`config.mk`:
```
export PLATFORM = asap7
export DESIGN_NAME = spi_mem_responder
export DESIGN_NICKNAME = d
export VERILOG_FILES = /design/src/rtl/spi_mem_responder.sv
export SDC_FILE = /design/constraint.sdc
export NUM_CORES = 1
export LEC_CHECK = 0
export BUFFER_PORTS_ARGS = -buffer_cell BUFx2_ASAP7_75t_R
export CAP_MARGIN = 5
export CORE_MARGIN = 0.5
export CORE_UTILIZATION = 64
export CORNER = TC
export CTS_CLUSTER_SIZE = 20
export DETAILED_ROUTE_END_ITERATION = 8
export PLACE_DENSITY = 0.83
export SYNTH_ARGS = -nofsm -noshare
export SYNTH_HDL_FRONTEND = slang
export SYNTH_SLANG_ARGS = --single-unit
```
`constraint.sdc`:
```
# times in ps, capacitances in fF
create_clock -name clk -period 1058 [get_ports clk]
set_input_delay 211.6 -clock clk [delete_from_list [all_inputs] [get_ports clk]]
set_output_delay 211.6 -clock clk [all_outputs]
set_load 2 [all_outputs]
```
`src/rtl/spi_mem_responder.sv`:
```
`default_nettype none
// ============================================================================
// Module      : spi_mem_responder
// Description : SPI mode-0 responder with a DEPTH x 8 register file that
//               supports read (0x03) and write (0x02) commands. Define
//               SPI_RESP_STATUS_EN to enable the status command (0x05).
// Revision    : 1.0 - initial release
// ============================================================================
module spi_mem_responder #(
   parameter int DEPTH = 16
) (
   input  logic clk,
   input  logic rst,
   input  logic sclk,
   input  logic cs_n,
   input  logic mosi,
   output logic miso,
   output logic miso_oe
);

   localparam int AW = (DEPTH > 1) ? $clog2(DEPTH) : 1;

   typedef enum logic [2:0] {
      IDLE    = 3'd0,
      CMD     = 3'd1,
      ADDR    = 3'd2,
      RD_DATA = 3'd3,
      WR_DATA = 3'd4,
      STATUS  = 3'd5,
      IGNORE  = 3'd6
   } state_t;

   state_t        r_state;
   state_t        w_state_nxt;

   logic          r_sclk_meta, r_sclk_sync, r_sclk_prev;
   logic          r_cs_meta, r_cs_sync, r_cs_prev;
   logic          r_mosi_meta, r_mosi_sync;

   logic [2:0]    r_bit_cnt;
   logic [7:0]    r_sh_in;
   logic [7:0]    r_sh_out;
   logic          r_miso;
   logic          r_is_read;
   logic [AW-1:0] r_ptr;
   logic [7:0]    r_mem [DEPTH];

   logic          w_rise;
   logic          w_fall;
   logic          w_cs_fall;
   logic          w_byte_done;
   logic [7:0]    w_byte;
   logic [7:0]    w_load_byte;
   logic [7:0]    w_status_byte;

   assign w_rise      = r_sclk_sync & ~r_sclk_prev;
   assign w_fall      = ~r_sclk_sync & r_sclk_prev;
   assign w_cs_fall   = r_cs_prev & ~r_cs_sync;
   assign w_byte      = {r_sh_in[6:0], r_mosi_sync};
   assign w_byte_done = w_rise && (r_bit_cnt == 3'd7);

`ifdef SPI_RESP_STATUS_EN
   logic [4:0] r_wr_cnt;
   assign w_status_byte = {3'b000, r_wr_cnt};
`else
   assign w_status_byte = 8'h00;
`endif

   assign w_load_byte = (r_state == STATUS) ? w_status_byte : r_mem[r_ptr];

   assign miso_oe = ((r_state == RD_DATA) || (r_state == STATUS)) && !r_cs_sync;
   assign miso    = r_miso & miso_oe;

   always_comb begin
      w_state_nxt = r_state;
      if ((r_state != IDLE) && r_cs_sync) begin
         w_state_nxt = IDLE;
      end else begin
         case (r_state)
            IDLE: if (w_cs_fall) w_state_nxt = CMD;
            CMD: begin
               if (w_byte_done) begin
                  case (w_byte)
                     8'h03, 8'h02: w_state_nxt = ADDR;
`ifdef SPI_RESP_STATUS_EN
                     8'h05:        w_state_nxt = STATUS;
`endif
                     default:      w_state_nxt = IGNORE;
                  endcase
               end
            end
            ADDR: if (w_byte_done) w_state_nxt = r_is_read ? RD_DATA : WR_DATA;
            default: ;
         endcase
      end
   end

   always_ff @(posedge clk or posedge rst) begin
      if (rst) begin
         r_sclk_meta <= 1'b0;
         r_sclk_sync <= 1'b0;
         r_sclk_prev <= 1'b0;
         r_cs_meta   <= 1'b1;
         r_cs_sync   <= 1'b1;
         r_cs_prev   <= 1'b1;
         r_mosi_meta <= 1'b0;
         r_mosi_sync <= 1'b0;
         r_state     <= IDLE;
         r_bit_cnt   <= 3'd0;
         r_sh_in     <= 8'h00;
         r_sh_out    <= 8'h00;
         r_miso      <= 1'b0;
         r_is_read   <= 1'b0;
         r_ptr       <= '0;
`ifdef SPI_RESP_STATUS_EN
         r_wr_cnt    <= 5'd0;
`endif
         for (int i = 0; i < DEPTH; i++) r_mem[i] <= 8'h00;
      end else begin
         r_sclk_meta <= sclk;
         r_sclk_sync <= r_sclk_meta;
         r_sclk_prev <= r_sclk_sync;
         r_cs_meta   <= cs_n;
         r_cs_sync   <= r_cs_meta;
         r_cs_prev   <= r_cs_sync;
         r_mosi_meta <= mosi;
         r_mosi_sync <= r_mosi_meta;
         r_state     <= w_state_nxt;

         if ((r_state == IDLE) || (w_state_nxt == IDLE)) r_bit_cnt <= 3'd0;
         else if (w_rise)                                  r_bit_cnt <= r_bit_cnt + 3'd1;

         if (w_rise) r_sh_in <= w_byte;

         case (r_state)
            CMD: begin
               if (w_byte_done) begin
                  r_is_read <= (w_byte == 8'h03);
`ifdef SPI_RESP_STATUS_EN
                  if (w_byte == 8'h05) begin
                     r_sh_out <= w_status_byte;
                     r_miso   <= w_status_byte[7];
                  end
`endif
               end
            end
            ADDR: begin
               if (w_byte_done) begin
                  r_ptr <= w_byte[AW-1:0];
                  if (r_is_read) begin
                     r_sh_out <= r_mem[w_byte[AW-1:0]];
                     r_miso   <= r_mem[w_byte[AW-1:0]][7];
                  end
               end
            end
            RD_DATA, STATUS: begin
               if (w_byte_done && (r_state == RD_DATA)) r_ptr <= r_ptr + AW'(1);
               // Counter at 0 on a fall means a byte boundary: reload (the first
               // such fall harmlessly reloads the byte already presented).
               if (w_fall) begin
                  if (r_bit_cnt == 3'd0) begin
                     r_sh_out <= w_load_byte;
                     r_miso   <= w_load_byte[7];
                  end else begin
                     r_sh_out <= {r_sh_out[6:0], 1'b0};
                     r_miso   <= r_sh_out[6];
                  end
               end
            end
            WR_DATA: begin
               if (w_byte_done) begin
                  r_mem[r_ptr] <= w_byte;
                  r_ptr        <= r_ptr + AW'(1);
`ifdef SPI_RESP_STATUS_EN
                  if (r_wr_cnt != 5'd31) r_wr_cnt <= r_wr_cnt + 5'd1;
`endif
               end
            end
            default: ;
         endcase

         if (w_state_nxt == IDLE) r_miso <= 1'b0;
      end
   end

endmodule
`default_nettype wire

```
---- Word-level counts from Yosys, hierarchy flattened ----
Cells that the tools add are included.
operators by class
  add/subtract/negate cells ............... 2
  $lt $le $gt $ge ......................... 3
  equality and inequality tests ........... 16
  multiplexer cells ....................... 34
  bitwise gates (word level) .............. 9
  reduce and logical (&&, ||, !) cells .... 23
operators with widths
  kind                   number
  $bwmux W128            1
  $bmux W8 S4            2
  $mux W8                6
  $demux W8 S4           1
  $mux W7                4
  $mux W3                8
  $eq A8 B2 Y1 const B   2
  $pmux W7 S2            1
  $mux W4                3
  $pmux W4 S3            1
  $reduce_and A4 Y1      3
  $ge A5 B5 Y1 const B   2
  $ne A2 B2 Y1 const B   5
  $not A4 Y5             2
  $eq A3 B3 Y1 const B   3
  $logic_not A3 Y1       3
  $ne A3 B3 Y1 const B   3
  $pmux W3 S3            1
  $reduce_bool A3 Y1     3
  $eq A3 B2 Y1 const B   2
  $logic_and A1 B1 Y1    5
  $lt A5 B1 Y1 const B   1
  $mux W1                5
  $add A4 B1 Y4 const B  1
  other kinds (10)       19
storage, ports and cells
  flip-flop bits (word level) ............. 162
  input bits .............................. 5
  output and inout bits ................... 2
  word-level logic and storage cells ...... 118

---- Logic depth before layout (Yosys ltp) ----
Gate-level depths: netlist of run 1.
  word-level depth ........................ 9
  depth in mapped cells ................... 9
  gate-level depth less buffers ........... 6

---- Least setup slack after synthesis of run 1 ----
No wires, ideal clock.
  path kind ............................... register -> output
  from .................................... register r_state[2]
  to ...................................... output miso
  arrival time ............................ 231.4 ps
  data required time ...................... 846.4 ps
  path slack .............................. 615.0 ps
  stages on the path, launching flop included .. 6
  path buffers ............................ 2
  cells stage by stage .................... DFFASRHQNx1 -> BUFx3 -> XNOR2x2 -> NOR2x1 -> BUFx2 -> AND3x1
on the way
  word-level cells in the longest chain between the ends .. 4
  elaborated cells on any way between the ends .. 5
  classes of those cells .................. eq/ne (2); bitwise (1); reduce/logical (2)
RTL lines
  element                                              line  RTL
  start: declaration                                   33    state_t r_state;
  start signal: assignment                             128   r_state <= w_state_nxt;
  $eq A3 B2 Y1 / $eq A3 B3 Y1 (equally long branches)  71    assign miso_oe = ((r_state == RD_DATA) || (r_state == STATUS)) && !r_cs_sync;
  $logic_or A1 B1 Y1 *                                 71
  $logic_and A1 B1 Y1 *                                71
  $and A1 B1 Y1 *                                      72    assign miso = r_miso & miso_oe;
  end: declaration                                     17    output logic miso,
Every way passes the cells marked *; elsewhere a longest branch is shown, timed or not.

---- Worst setup path after layout of run 1 ----
  from .................................... register r_state[2]
  to ...................................... output miso_oe
on the way
  word-level cells in the longest chain between the ends .. 3
  elaborated cells on any way between the ends .. 4
  classes of those cells .................. eq/ne (2); reduce/logical (2)
RTL lines
  element                                              line  RTL
  $eq A3 B2 Y1 / $eq A3 B3 Y1 (equally long branches)  71
  $logic_or A1 B1 Y1 *                                 71
  $logic_and A1 B1 Y1 *                                71
  end: declaration                                     18    output logic miso_oe
Marked as above.

==> results.py, run 1 <==
metrics = {
    "power": {
        "leakage_power_figure_nw": 130.8,
        "power_density_mw_per_mm2": 2069,
        "fin_total_pwr_mw": 0.3330,
        "peakVddDrop_mv": 1.277,
    },
    "min_path": {
        "hold_end": "r_cs_sync$_DFF_PP1_",
        "classification_of_the_worst_slack_hold_path": "register to register",
        "hold_start": "r_cs_meta$_DFF_PP1_",
        "hold_depth": 1,
    },
    "clocking": {
        "clockBufferDepth": 2,
        "cts-root-buf": "BUFx4",
        "cts_buffers": 17,
        "worstSkewPairLatency_ps": 91,
        "clk_transition_reported_paths_ps": 24,
        "cts_resized": 0,
        "tritoncts": "done",
        "setup_fix_bufs_post_cts": 0,
        "cts.hold.buffers_added": 0,
        "tritoncts_num_sinks": 162,
        "h-tree-depth": 4,
    },
    "floorplanning": {
        "pin_count": 7,
        "die_w_um": 16.36,
        "fp.dieArea_sq_um": 267.5,
        "rows": 56,
        "effective_utilization_at_floorplan_pct": 65.32,
        "die_y_um": 16.36,
        "floorplan.core_area_sq_um": 231.1,
    },
    "placed_design": {
        "buffer_ports.inserted": 6,
        "dpl-instance-area_sq_um": 154.9,
        "dpl_worst_slack_ps": 571.1,
        "dpl.hpwl_mm": 2.225,
        "gp_routability_congestion": 0.5790,
        "place.detailed.instances": 1321,
    },
    "sta": {
        "worst-slew-pin-transition_ps": 385.1,
        "timing.hold.ws_ps": 48.27,
        "timing.max_slew.rel_slack_pct": -20.34,
        "period_share_pct": 55.23,
        "final.setup.worst_slack_ps": 473.6,
        "fin_setup_tns_ps": 0,
        "finClkSkew_ps": 8.911,
        "max_freq_ghz": 1.711,
        "period_needed_ps": 584.4,
        "final_hold_viol_count": 0,
        "finalSetupViolCount": 0,
        "slew_viol_final": 65,
        "rsz0062_at_grt": "false",
    },
    "grt": {
        "first_global_vias": 9663,
        "grt_overflow": 0,
        "grt_start_max_net_pins": 129,
        "global_router_s_overall_resource_usage_pct": 15.32,
        "global_route_wire_length_before_repair_mm": 5.132,
    },
    "detailed_routing": {
        "drt_iter0_drcs": 328,
        "wl_m4_um": 467,
        "wl_per_cell_um": 2.449,
        "drt_wl_total_mm": 3.314,
        "post_drt_via_cell_ratio": 8.233,
        "drc": 0,
        "postRouteAntennaNets": 0,
        "routed-wl-m3_mm": 1.728,
        "routedLengthm2_mm": 1.057,
        "firstDrtPassIters": 4,
        "detailroute.via_count": 11140,
    },
    "status": {
        "violations_in_the_final_reports": "max-slew violations",
        "outcome": "finished, violations left",
    },
    "critical_path": {
        "cp.required_ps": 846,
        "crit_path_max_fanout": 14,
        "worst-path-buf-inv": 1,
        "cp_top_family": "simple AND/OR/NAND/NOR gates",
        "path_cells": "XNOR2x2, NOR2x1, AND2x2, BUFx2",
        "critPathSlowestCell": "DFFASRHQNx1",
        "critical_path.max_stage_delay_ps": 99,
        "ff2ff_path_depth": 5,
        "end_of_the_worst_register_to_register_path": "r_mem[113]$_DFFE_PP0P_",
        "crit_reg_reg_startpoint": "r_ptr[1]$_DFFE_PP0P_",
        "cp-start-kind": "register",
        "crit_type": "register to output pin",
        "critPathArrivalTime_ps": 373,
        "endpoint_kind": "output pin",
        "reg2reg_setup_slack_ps": 540,
    },
    "cells_and_area": {
        "proportion_of_layout_cells_with_a_drive_suffix_above_1_pct": 30.62,
        "antenna-diode-count": 0,
        "most_common_cell_after_layout_fill_and_taps_aside": "NAND2x1",
        "final_net_count": 1233,
        "post-route-util_pct": 69.67,
        "layout_common_cells": "202 x NAND2x1, 162 x DFFASRHQNx1, 162 x TIEHIx1, 126 x OA21x2, 111 x OA211x2",
        "layout.filler_cells": 1217,
        "area_growth_syn_to_layout_pct": 6.656,
        "stdcell_count": 1353,
        "final_area_sq_um": 161.0,
    },
    "synth": {
        "seq_area_frac_synth_pct": 40.69,
        "post_syn_instances": 1125,
        "post_synth_num_cell_types": 41,
        "postSynthRegisterBits": 162,
        "yosys_synthesis_warning_count": 1,
        "post_synth.cell_area_avg_sq_um": 0.1342,
        "netlist_area_sq_um": 150.9,
    },
    "run": {
        "drv.max_cap_violation_count": 0,
    },
}
## cells by family (layout without fill, tap and decap cells)
family | Yosys count | after routing | synth area share, %
xor gates and xnor gates | 1 | 1 | 0.1063
DFF | 162 | 162 | 40.69
buffers and inverters | 189 | 144 | 7.989
and+or+nand+nor | 426 | 426 | 25.52
other | 1 | 162 | 0.02898
AOI/OAI and AO/OA | 346 | 346 | 25.67
## cell usage after synthesis (all sizes together)
cell type / count / share of area (%)
NAND3: 1 / 0.11
AND5: 3 / 0.35
BUF: 91 / 5.1
AOI22: 3 / 0.29
AND4: 18 / 1.2
AND3: 11 / 0.64
AO21: 44 / 2.6
OA31: 3 / 0.43
OR5: 2 / 0.16
OA211: 111 / 8.6
AO22: 4 / 0.35
AOI221: 5 / 0.68
AO32: 1 / 0.077
OR3: 74 / 4.3
XNOR2: 1 / 0.11
OAI21: 8 / 0.62
DFFASRHQN: 162 / 41
AND2: 70 / 4.1
INV: 98 / 2.9
NOR2: 21 / 1.2
AOI21: 35 / 2.7
TIEHI: 1 / 0.029
NAND2: 202 / 12
OR2: 9 / 0.66
OR4: 15 / 1.0
OA21: 126 / 8.5
AO31: 5 / 0.77
OAI22: 1 / 0.097
## worst register-to-register path, stage by stage (launching register included)
cell,delay [ps]
DFFASRHQNx1,65
BUFx6f,46
NAND2x1,243
INVx1,45
NAND2x1,61
OA21x2,38
## registers in the layout, summed over array words and instances (netlist names), 3 cells and up
signal / flops
r_mem: 128
r_sh_in: 7
r_sh_out: 7
r_ptr: 4
r_bit_cnt: 3
r_state: 3
## per-layer routing
layer	global-route usage [%]	share of wire (%)	vias to the layer above
M7	0	0	-
M6	0	0	2
M5	2.631	1.8	4
M4	3.770	14	78
M3	32.67	52	946
M2	35.99	32	6217
M1	-	-	3892
## layout make-up
cell class	count	area (sq um)	share of cell area [%]
well taps	112	3.266	2.029
flip-flops and latches	162	61.41	38.15
clock buffers	19	3.645	2.264
repair buffers	14	1.254	0.7789
multi-input cells	773	77.42	48.09
tie cells	162	7.086	4.402
clock inverters	13	2.479	1.540
inverters	98	4.418	2.744
## worst max-delay path by stage
stage                          from             endpoint  slack [ps]  depth (start not counted)
4_1_cts        r_state[2]$_DFF_PP0_              miso_oe         477                          4
6_report       r_state[2]$_DFF_PP0_              miso_oe         474                          4
3_5_place_dp   r_state[2]$_DFF_PP0_              miso_oe         571                          4
2_1_floorplan                   rst  r_cs_meta$_DFF_PP1_         227                          1
5_1_grt        r_state[2]$_DFF_PP0_              miso_oe         462                          4
3_3_place_gp   r_state[2]$_DFF_PP0_              miso_oe         575                          4
## power by group
group / total [mW] / switching (mW) / internal, mW / leakage (nW)
Clock: 0.161 / 0.0817 / 0.0793 / 7.21
Combinational: 0.0565 / 0.0377 / 0.0187 / 100
Sequential: 0.116 / 0.00947 / 0.106 / 23.4
Note: power is estimated with default switching activity, not from simulation.
==> run 2, diff against run 1 <==
==> constraint.sdc (replaced) <==
# times in ps, capacitances in fF
create_clock -name clk -period 569 [get_ports clk]
set_input_delay 113.8 -clock clk [delete_from_list [all_inputs] [get_ports clk]]
set_output_delay 113.8 -clock clk [all_outputs]
set_load 2 [all_outputs]
==> results.py, run 2 (synthesized netlist as in run 1, its figures left out) <==
metrics = {
    "status": {
        "outcome": "finished, violations left",
        "violations_in_the_final_reports": "max-slew violations",
    },
    "clocking": {
        "cts-root-buf": "BUFx4",
        "cts_resized": 0,
        "cts.hold.buffers_added": 0,
        "h-tree-depth": 4,
        "worstSkewPairLatency_ps": 87,
        "cts_buffers": 17,
        "tritoncts": "done",
        "tritoncts_num_sinks": 162,
        "clockBufferDepth": 2,
        "setup_fix_bufs_post_cts": 0,
        "clk_transition_reported_paths_ps": 20,
    },
    "cells_and_area": {
        "registers.top_by_ff_count": "r_mem",
        "most_common_cell_after_layout_fill_and_taps_aside": "NAND2x1",
        "area_growth_syn_to_layout_pct": 7.207,
        "stdcell_count": 1361,
        "reg_top3": "r_mem: 128 flops, r_sh_in: 7 flops, r_sh_out: 7 flops",
        "max_ffs_per_register": 128,
        "proportion_of_layout_cells_with_a_drive_suffix_above_1_pct": 31.06,
        "final_area_sq_um": 161.8,
        "antenna-diode-count": 0,
        "layout_common_cells": "202 x NAND2x1, 162 x DFFASRHQNx1, 162 x TIEHIx1, 126 x OA21x2, 111 x OA211x2",
        "final_net_count": 1241,
    },
    "critical_path": {
        "critical_path.max_stage_delay_ps": 100,
        "crit_path_max_fanout": 14,
        "ff2ff_path_depth": 6,
        "crit_type": "register to output pin",
        "critPathArrivalTime_ps": 371,
        "path_cells": "XNOR2x2, NOR2x1, AND2x2, BUFx2",
        "cp-start-kind": "register",
        "end_of_the_worst_register_to_register_path": "r_mem[44]$_DFFE_PP0P_",
        "cp.required_ps": 455,
        "critPathSlowestCell": "DFFASRHQNx1",
        "crit_reg_reg_startpoint": "r_state[2]$_DFF_PP0_",
        "endpoint_kind": "output pin",
        "reg2reg_setup_slack_ps": 147,
    },
    "sta": {
        "timing.max_slew.rel_slack_pct": -6.163,
        "period_needed_ps": 484.6,
        "rsz0062_at_grt": "false",
        "fin_setup_tns_ps": 0,
        "timing.hold.ws_ps": 25.32,
        "period_share_pct": 85.16,
        "slew_viol_final": 27,
        "worst-slew-pin-transition_ps": 339.7,
        "max_freq_ghz": 2.064,
        "final_hold_viol_count": 0,
        "finalSetupViolCount": 0,
        "finClkSkew_ps": 6.647,
    },
    "grt": {
        "global_route_wire_length_before_repair_mm": 5.088,
        "global_router_s_overall_resource_usage_pct": 15.37,
        "first_global_vias": 9445,
        "grt_start_max_net_pins": 83,
        "grt_overflow": 0,
    },
    "floorplanning": {
        "pin_count": 7,
        "effective_utilization_at_floorplan_pct": 65.32,
        "die_w_um": 16.36,
        "fp.dieArea_sq_um": 267.5,
        "floorplan.core_area_sq_um": 231.1,
        "die_y_um": 16.36,
        "rows": 56,
    },
    "power": {
        "p_int_mw": 0.3911,
        "swShare_pct": 37.90,
        "clock_power_share_pct": 48.9,
        "peakVddDrop_mv": 2.378,
        "switching_pwr_mw": 0.2388,
        "combinationalPowerShare_pct": 18.3,
        "leakage_power_figure_nw": 132.8,
        "fin_total_pwr_mw": 0.6300,
        "power_density_mw_per_mm2": 3894,
        "seq_power_share_pct": 32.8,
    },
    "detailed_routing": {
        "drc": 0,
        "drt_iter0_drcs": 269,
        "wl_per_cell_um": 2.458,
        "drt_wl_total_mm": 3.346,
        "detailroute.via_count": 11040,
        "postRouteAntennaNets": 0,
        "post_drt_via_cell_ratio": 8.115,
        "firstDrtPassIters": 4,
    },
    "placed_design": {
        "buffer_ports.inserted": 6,
        "place.detailed.instances": 1329,
        "dpl-instance-area_sq_um": 155.6,
        "dpl.hpwl_mm": 2.249,
        "gp_routability_congestion": 0.5826,
    },
    "run": {
        "drv.max_cap_violation_count": 0,
    },
    "min_path": {
        "hold_end": "r_cs_meta$_DFF_PP1_",
        "classification_of_the_worst_slack_hold_path": "input pin to register",
        "hold_depth": 1,
        "hold_start": "cs_n",
    },
}
## run 2: how the worst max path moves through the flow
stage | endpoint | slack, ps | depth (start not counted) | startpoint
final | miso_oe | 84 | 4 | r_state[2]$_DFF_PP0_
after global routing | miso_oe | 68 | 4 | r_state[2]$_DFF_PP0_
after CTS | miso_oe | 84 | 4 | r_state[2]$_DFF_PP0_
after detailed placement | r_mem[44]$_DFFE_PP0P_ | 161 | 6 | r_state[2]$_DFF_PP0_
after global placement | r_mem[45]$_DFFE_PP0P_ | 171 | 6 | r_state[2]$_DFF_PP0_
after floorplan | r_cs_meta$_DFF_PP1_ | 144 | 1 | rst
## run 2: per-layer routing
layer / track usage [%] / vias up / routed length (um)
M5: 2.111 / 0 / 43
M1: - / 3908 / -
M6: 0 / 0 / 0
M2: 38.41 / 6042 / 1067
M3: 31.52 / 1032 / 1685
M4: 3.548 / 62 / 549
M7: 0 / - / 0
## run 2: stage by stage
stage / setup WS (ps) / util [%]
floorplan: 144.4 / -
global placement: 170.7 / 67.35
global route: 68.22 / 70.03
CTS: 84.23 / 70.03
finish: 84.41 / 70.03
detailed placement: 160.7 / 67.35
## run 2: area by class of cell
class                           instances  area [sq um]
Multi-Input combinational cell        773         77.42
Fill cell                            1231         69.26
Sequential cell                       162         61.41
Tie cell                              162         7.086
Inverter                               98         4.418
Clock buffer                           20         3.951
Tap cell                              112         3.266
Clock inverter                         12         2.245
Timing Repair Buffer                   22         2.012
## run 2: power by group through the flow
stage | Combinational [mW] | Sequential (mW) | Clock (mW)
after global placement | 0.113 | 0.212 | 0
final | 0.115 | 0.207 | 0.308
after CTS | 0.113 | 0.207 | 0.308
after floorplan | 0.105 | 0.205 | 0
after detailed placement | 0.113 | 0.212 | 0
after global routing | 0.120 | 0.207 | 0.319
## run 2: worst max-delay path, delay by kind of cell, from the launching register on
family / cells / cell delay, ps
simple gates: 2 / 106
flops: 1 / 100
buf+inv: 1 / 21
xor+xnor: 1 / 55
==> run 3, diff against run 2 <==
--- a/config.mk
+++ b/config.mk
@@ -5,6 +5,7 @@
 export SDC_FILE = /design/constraint.sdc
 export NUM_CORES = 1
 export LEC_CHECK = 0
+export ABC_AREA = 1
 export BUFFER_PORTS_ARGS = -buffer_cell BUFx2_ASAP7_75t_R
 export CAP_MARGIN = 5
 export CORE_MARGIN = 0.5
==> results.py, run 3 <==
metrics = {
    "detailed_routing": {
        "wl_m4_um": 529,
        "post_drt_via_cell_ratio": 8.051,
        "firstDrtPassIters": 4,
        "routedLengthm2_mm": 1.180,
        "drt_wl_total_mm": 3.617,
        "detailroute.via_count": 11590,
        "wl_per_cell_um": 2.514,
        "drc": 0,
        "routed-wl-m3_mm": 1.865,
        "drt_iter0_drcs": 225,
        "postRouteAntennaNets": 0,
    },
    "synth": {
        "yosys_synthesis_warning_count": 1,
        "area_leader_netlist": "DFFASRHQNx1",
        "synth-async-reset-ratio_pct": 100.0,
        "netlist_area_sq_um": 160.7,
        "postSynthRegisterBits": 162,
        "post_synth_most_frequent_cells": "293 x OAI21x1, 162 x DFFASRHQNx1, 157 x INVx1, 109 x NOR2x1, 77 x AO21x1",
        "post_syn_instances": 1202,
        "post_synth.cell_area_avg_sq_um": 0.1337,
        "seq_area_frac_synth_pct": 38.21,
        "netlist.area_leader.share_pct": 38.21,
        "yosys_most_used_dff": "DFFASRHQNx1",
        "synth_most_common_cell": "OAI21x1",
        "ys_top_cells_by_area": "DFFASRHQNx1 38%, OAI21x1 21%, NOR2x1 5.9%",
        "post_synth_num_cell_types": 28,
    },
    "cells_and_area": {
        "antenna-diode-count": 0,
        "final_net_count": 1315,
        "post-route-util_pct": 69.24,
        "reg_top3": "r_mem: 128 flops, r_sh_in: 7 flops, r_sh_out: 7 flops",
        "most_common_cell_after_layout_fill_and_taps_aside": "OAI21x1",
        "layout.filler_cells": 1243,
        "layout_common_cells": "293 x OAI21x1, 162 x DFFASRHQNx1, 162 x TIEHIx1, 153 x INVx1, 109 x NOR2x1",
        "max_ffs_per_register": 128,
        "stdcell_count": 1439,
        "area_growth_syn_to_layout_pct": 6.396,
        "registers.top_by_ff_count": "r_mem",
        "proportion_of_layout_cells_with_a_drive_suffix_above_1_pct": 11.56,
    },
    "clocking": {
        "cts-root-buf": "BUFx4",
        "tritoncts_num_sinks": 162,
        "setup_fix_bufs_post_cts": 0,
        "cts_resized": 0,
        "clk_transition_reported_paths_ps": 19,
        "cts.hold.buffers_added": 0,
        "clockBufferDepth": 2,
        "tritoncts": "done",
        "h-tree-depth": 4,
        "worstSkewPairLatency_ps": 92,
        "cts_buffers": 17,
    },
    "sta": {
        "period_needed_ps": 441.9,
        "max_freq_ghz": 2.263,
        "finalSetupViolCount": 0,
        "timing.max_slew.rel_slack_pct": 15.95,
        "finClkSkew_ps": 12.03,
        "worst-slew-pin-transition_ps": 269.0,
        "fin_setup_tns_ps": 0,
        "final.setup.worst_slack_ps": 127.1,
        "period_share_pct": 77.66,
        "final_hold_viol_count": 0,
        "slew_viol_final": 0,
        "timing.hold.ws_ps": 23.39,
        "rsz0062_at_grt": "false",
    },
    "grt": {
        "grt_start_max_net_pins": 99,
        "groute.layer.m2.usage_pct": 39.62,
        "first_global_vias": 10020,
        "global_router_s_overall_resource_usage_pct": 15.91,
        "global_route_wire_length_before_repair_mm": 5.598,
        "global_route.usage.m3_pct": 32.52,
        "grt_busiest_layer": "M2",
        "grt_overflow": 0,
        "m4_usage_pct": 3.648,
    },
    "placed_design": {
        "buffer_ports.inserted": 6,
        "place.detailed.instances": 1407,
        "dpl.hpwl_mm": 2.412,
        "dpl_worst_slack_ps": 157.0,
        "gp_routability_congestion": 0.6348,
    },
    "critical_path": {
        "critPathSlowestCell": "DFFASRHQNx1",
        "cp-start-kind": "register",
        "path_cells": "INVx1, NOR2x1, OA21x2, AND2x2, BUFx2",
        "cp.required_ps": 455,
        "worst-path-buf-inv": 2,
        "crit_type": "register to output pin",
        "critical_path.max_stage_delay_ps": 80,
        "critPathArrivalTime_ps": 328,
        "crit_path_max_fanout": 10,
        "cp_top_family": "flip-flops",
        "endpoint_kind": "output pin",
    },
    "power": {
        "power_density_mw_per_mm2": 3819,
        "peakVddDrop_mv": 2.118,
        "leakage_power_figure_nw": 125.5,
    },
    "floorplanning": {
        "fp.dieArea_sq_um": 283.8,
        "pin_count": 7,
        "die_y_um": 16.85,
        "rows": 58,
        "effective_utilization_at_floorplan_pct": 65.08,
        "die_w_um": 16.85,
        "floorplan.core_area_sq_um": 246.9,
    },
    "status": {
        "outcome": "complete, no violations",
    },
    "min_path": {
        "classification_of_the_worst_slack_hold_path": "input pin to register",
    },
    "run": {
        "drv.max_cap_violation_count": 0,
    },
}
[run 3: changes by cell type after synthesis, moves of 61 or more]
cell,previous run,this run
OAI21x1,8,293
NOR2x1,21,109
NAND2x1,202,63
INVx1,96,157
OA211x2,111,0
OA21x2,126,52
[run 3: worst paths after layout]
| path | startpoint | endpoint | slack, ps | depth (start not counted) |
|---|---|---|---|---|
| worst max-delay path | r_state[1]$_DFF_PP0_ | miso_oe | 127 | 5 |
| worst min-delay path | mosi | r_mosi_meta$_DFF_PP0_ | 23 | 1 |
| worst max register to register | r_ptr[1]$_DFFE_PP0P_ | r_miso$_DFFE_PP0P_ | 143 | 9 |
| worst min register to register | r_mosi_meta$_DFF_PP0_ | r_mosi_sync$_DFF_PP0_ | 42 | 1 |
| max in group asynchronous | rst | r_cs_sync$_DFF_PP1_ | 380 | 3 |
| min in group asynchronous | rst | r_sh_in[3]$_DFFE_PP0P_ | 34 | 2 |
[run 3: through the flow]
| step | cell area, sq um | total power, mW |
|---|---|---|
| finish | 171.0 | 0.6530 |
| detailed placement | 165.1 | 0.3495 |
| global placement | 165.1 | 0.3485 |
| floorplan | 167.8 | 0.3289 |
| CTS | 171.0 | 0.6499 |
| global route | 171.0 | 0.6683 |
[run 3: layer usage]
layer  vias to the layer above  share of wire [%]
M7                           -                  0
M6                           0                  0
M5                           0                1.2
M4                          55                 15
M3                        1057                 52
M2                        6436                 33
M1                        4038                  -
[run 3: cells by family after synthesis]
logic type	after synthesis	share of synthesized area, %
compound gates	545	38.83
other cells	1	0.02722
flops	162	38.21
simple gates	229	12.87
xor+xnor	1	0.09980
buf+inv	264	9.962
[run 3: final cells by class]
class / instances / area, sq um / area share, %
multi-input combinational: 775 / 83.24 / 48.68
sequential: 162 / 61.41 / 35.92
inverter: 163 / 7.392 / 4.323
tie: 162 / 7.086 / 4.144
clock buffer: 21 / 4.126 / 2.413
tap: 116 / 3.383 / 1.978
timing repair buffer: 29 / 2.624 / 1.535
clock inverter: 11 / 1.720 / 1.006
[run 3: power by group]
part           total, mW  leakage (nW)  internal, mW  switching, mW
sequential         0.200          23.1         0.195        0.00484
clock              0.307          7.47         0.161          0.146
combinational      0.147          94.9        0.0419          0.105
total              0.653           126         0.397          0.256
[run 3: worst register-to-register path: cells and delay by family, from the launching register on]
kind / cells / stage delay, ps
AND/OR/NAND/NOR: 3 / 73
flip-flops: 1 / 96
AO/OA/AOI/OAI: 4 / 83
buffers and inverters: 2 / 148
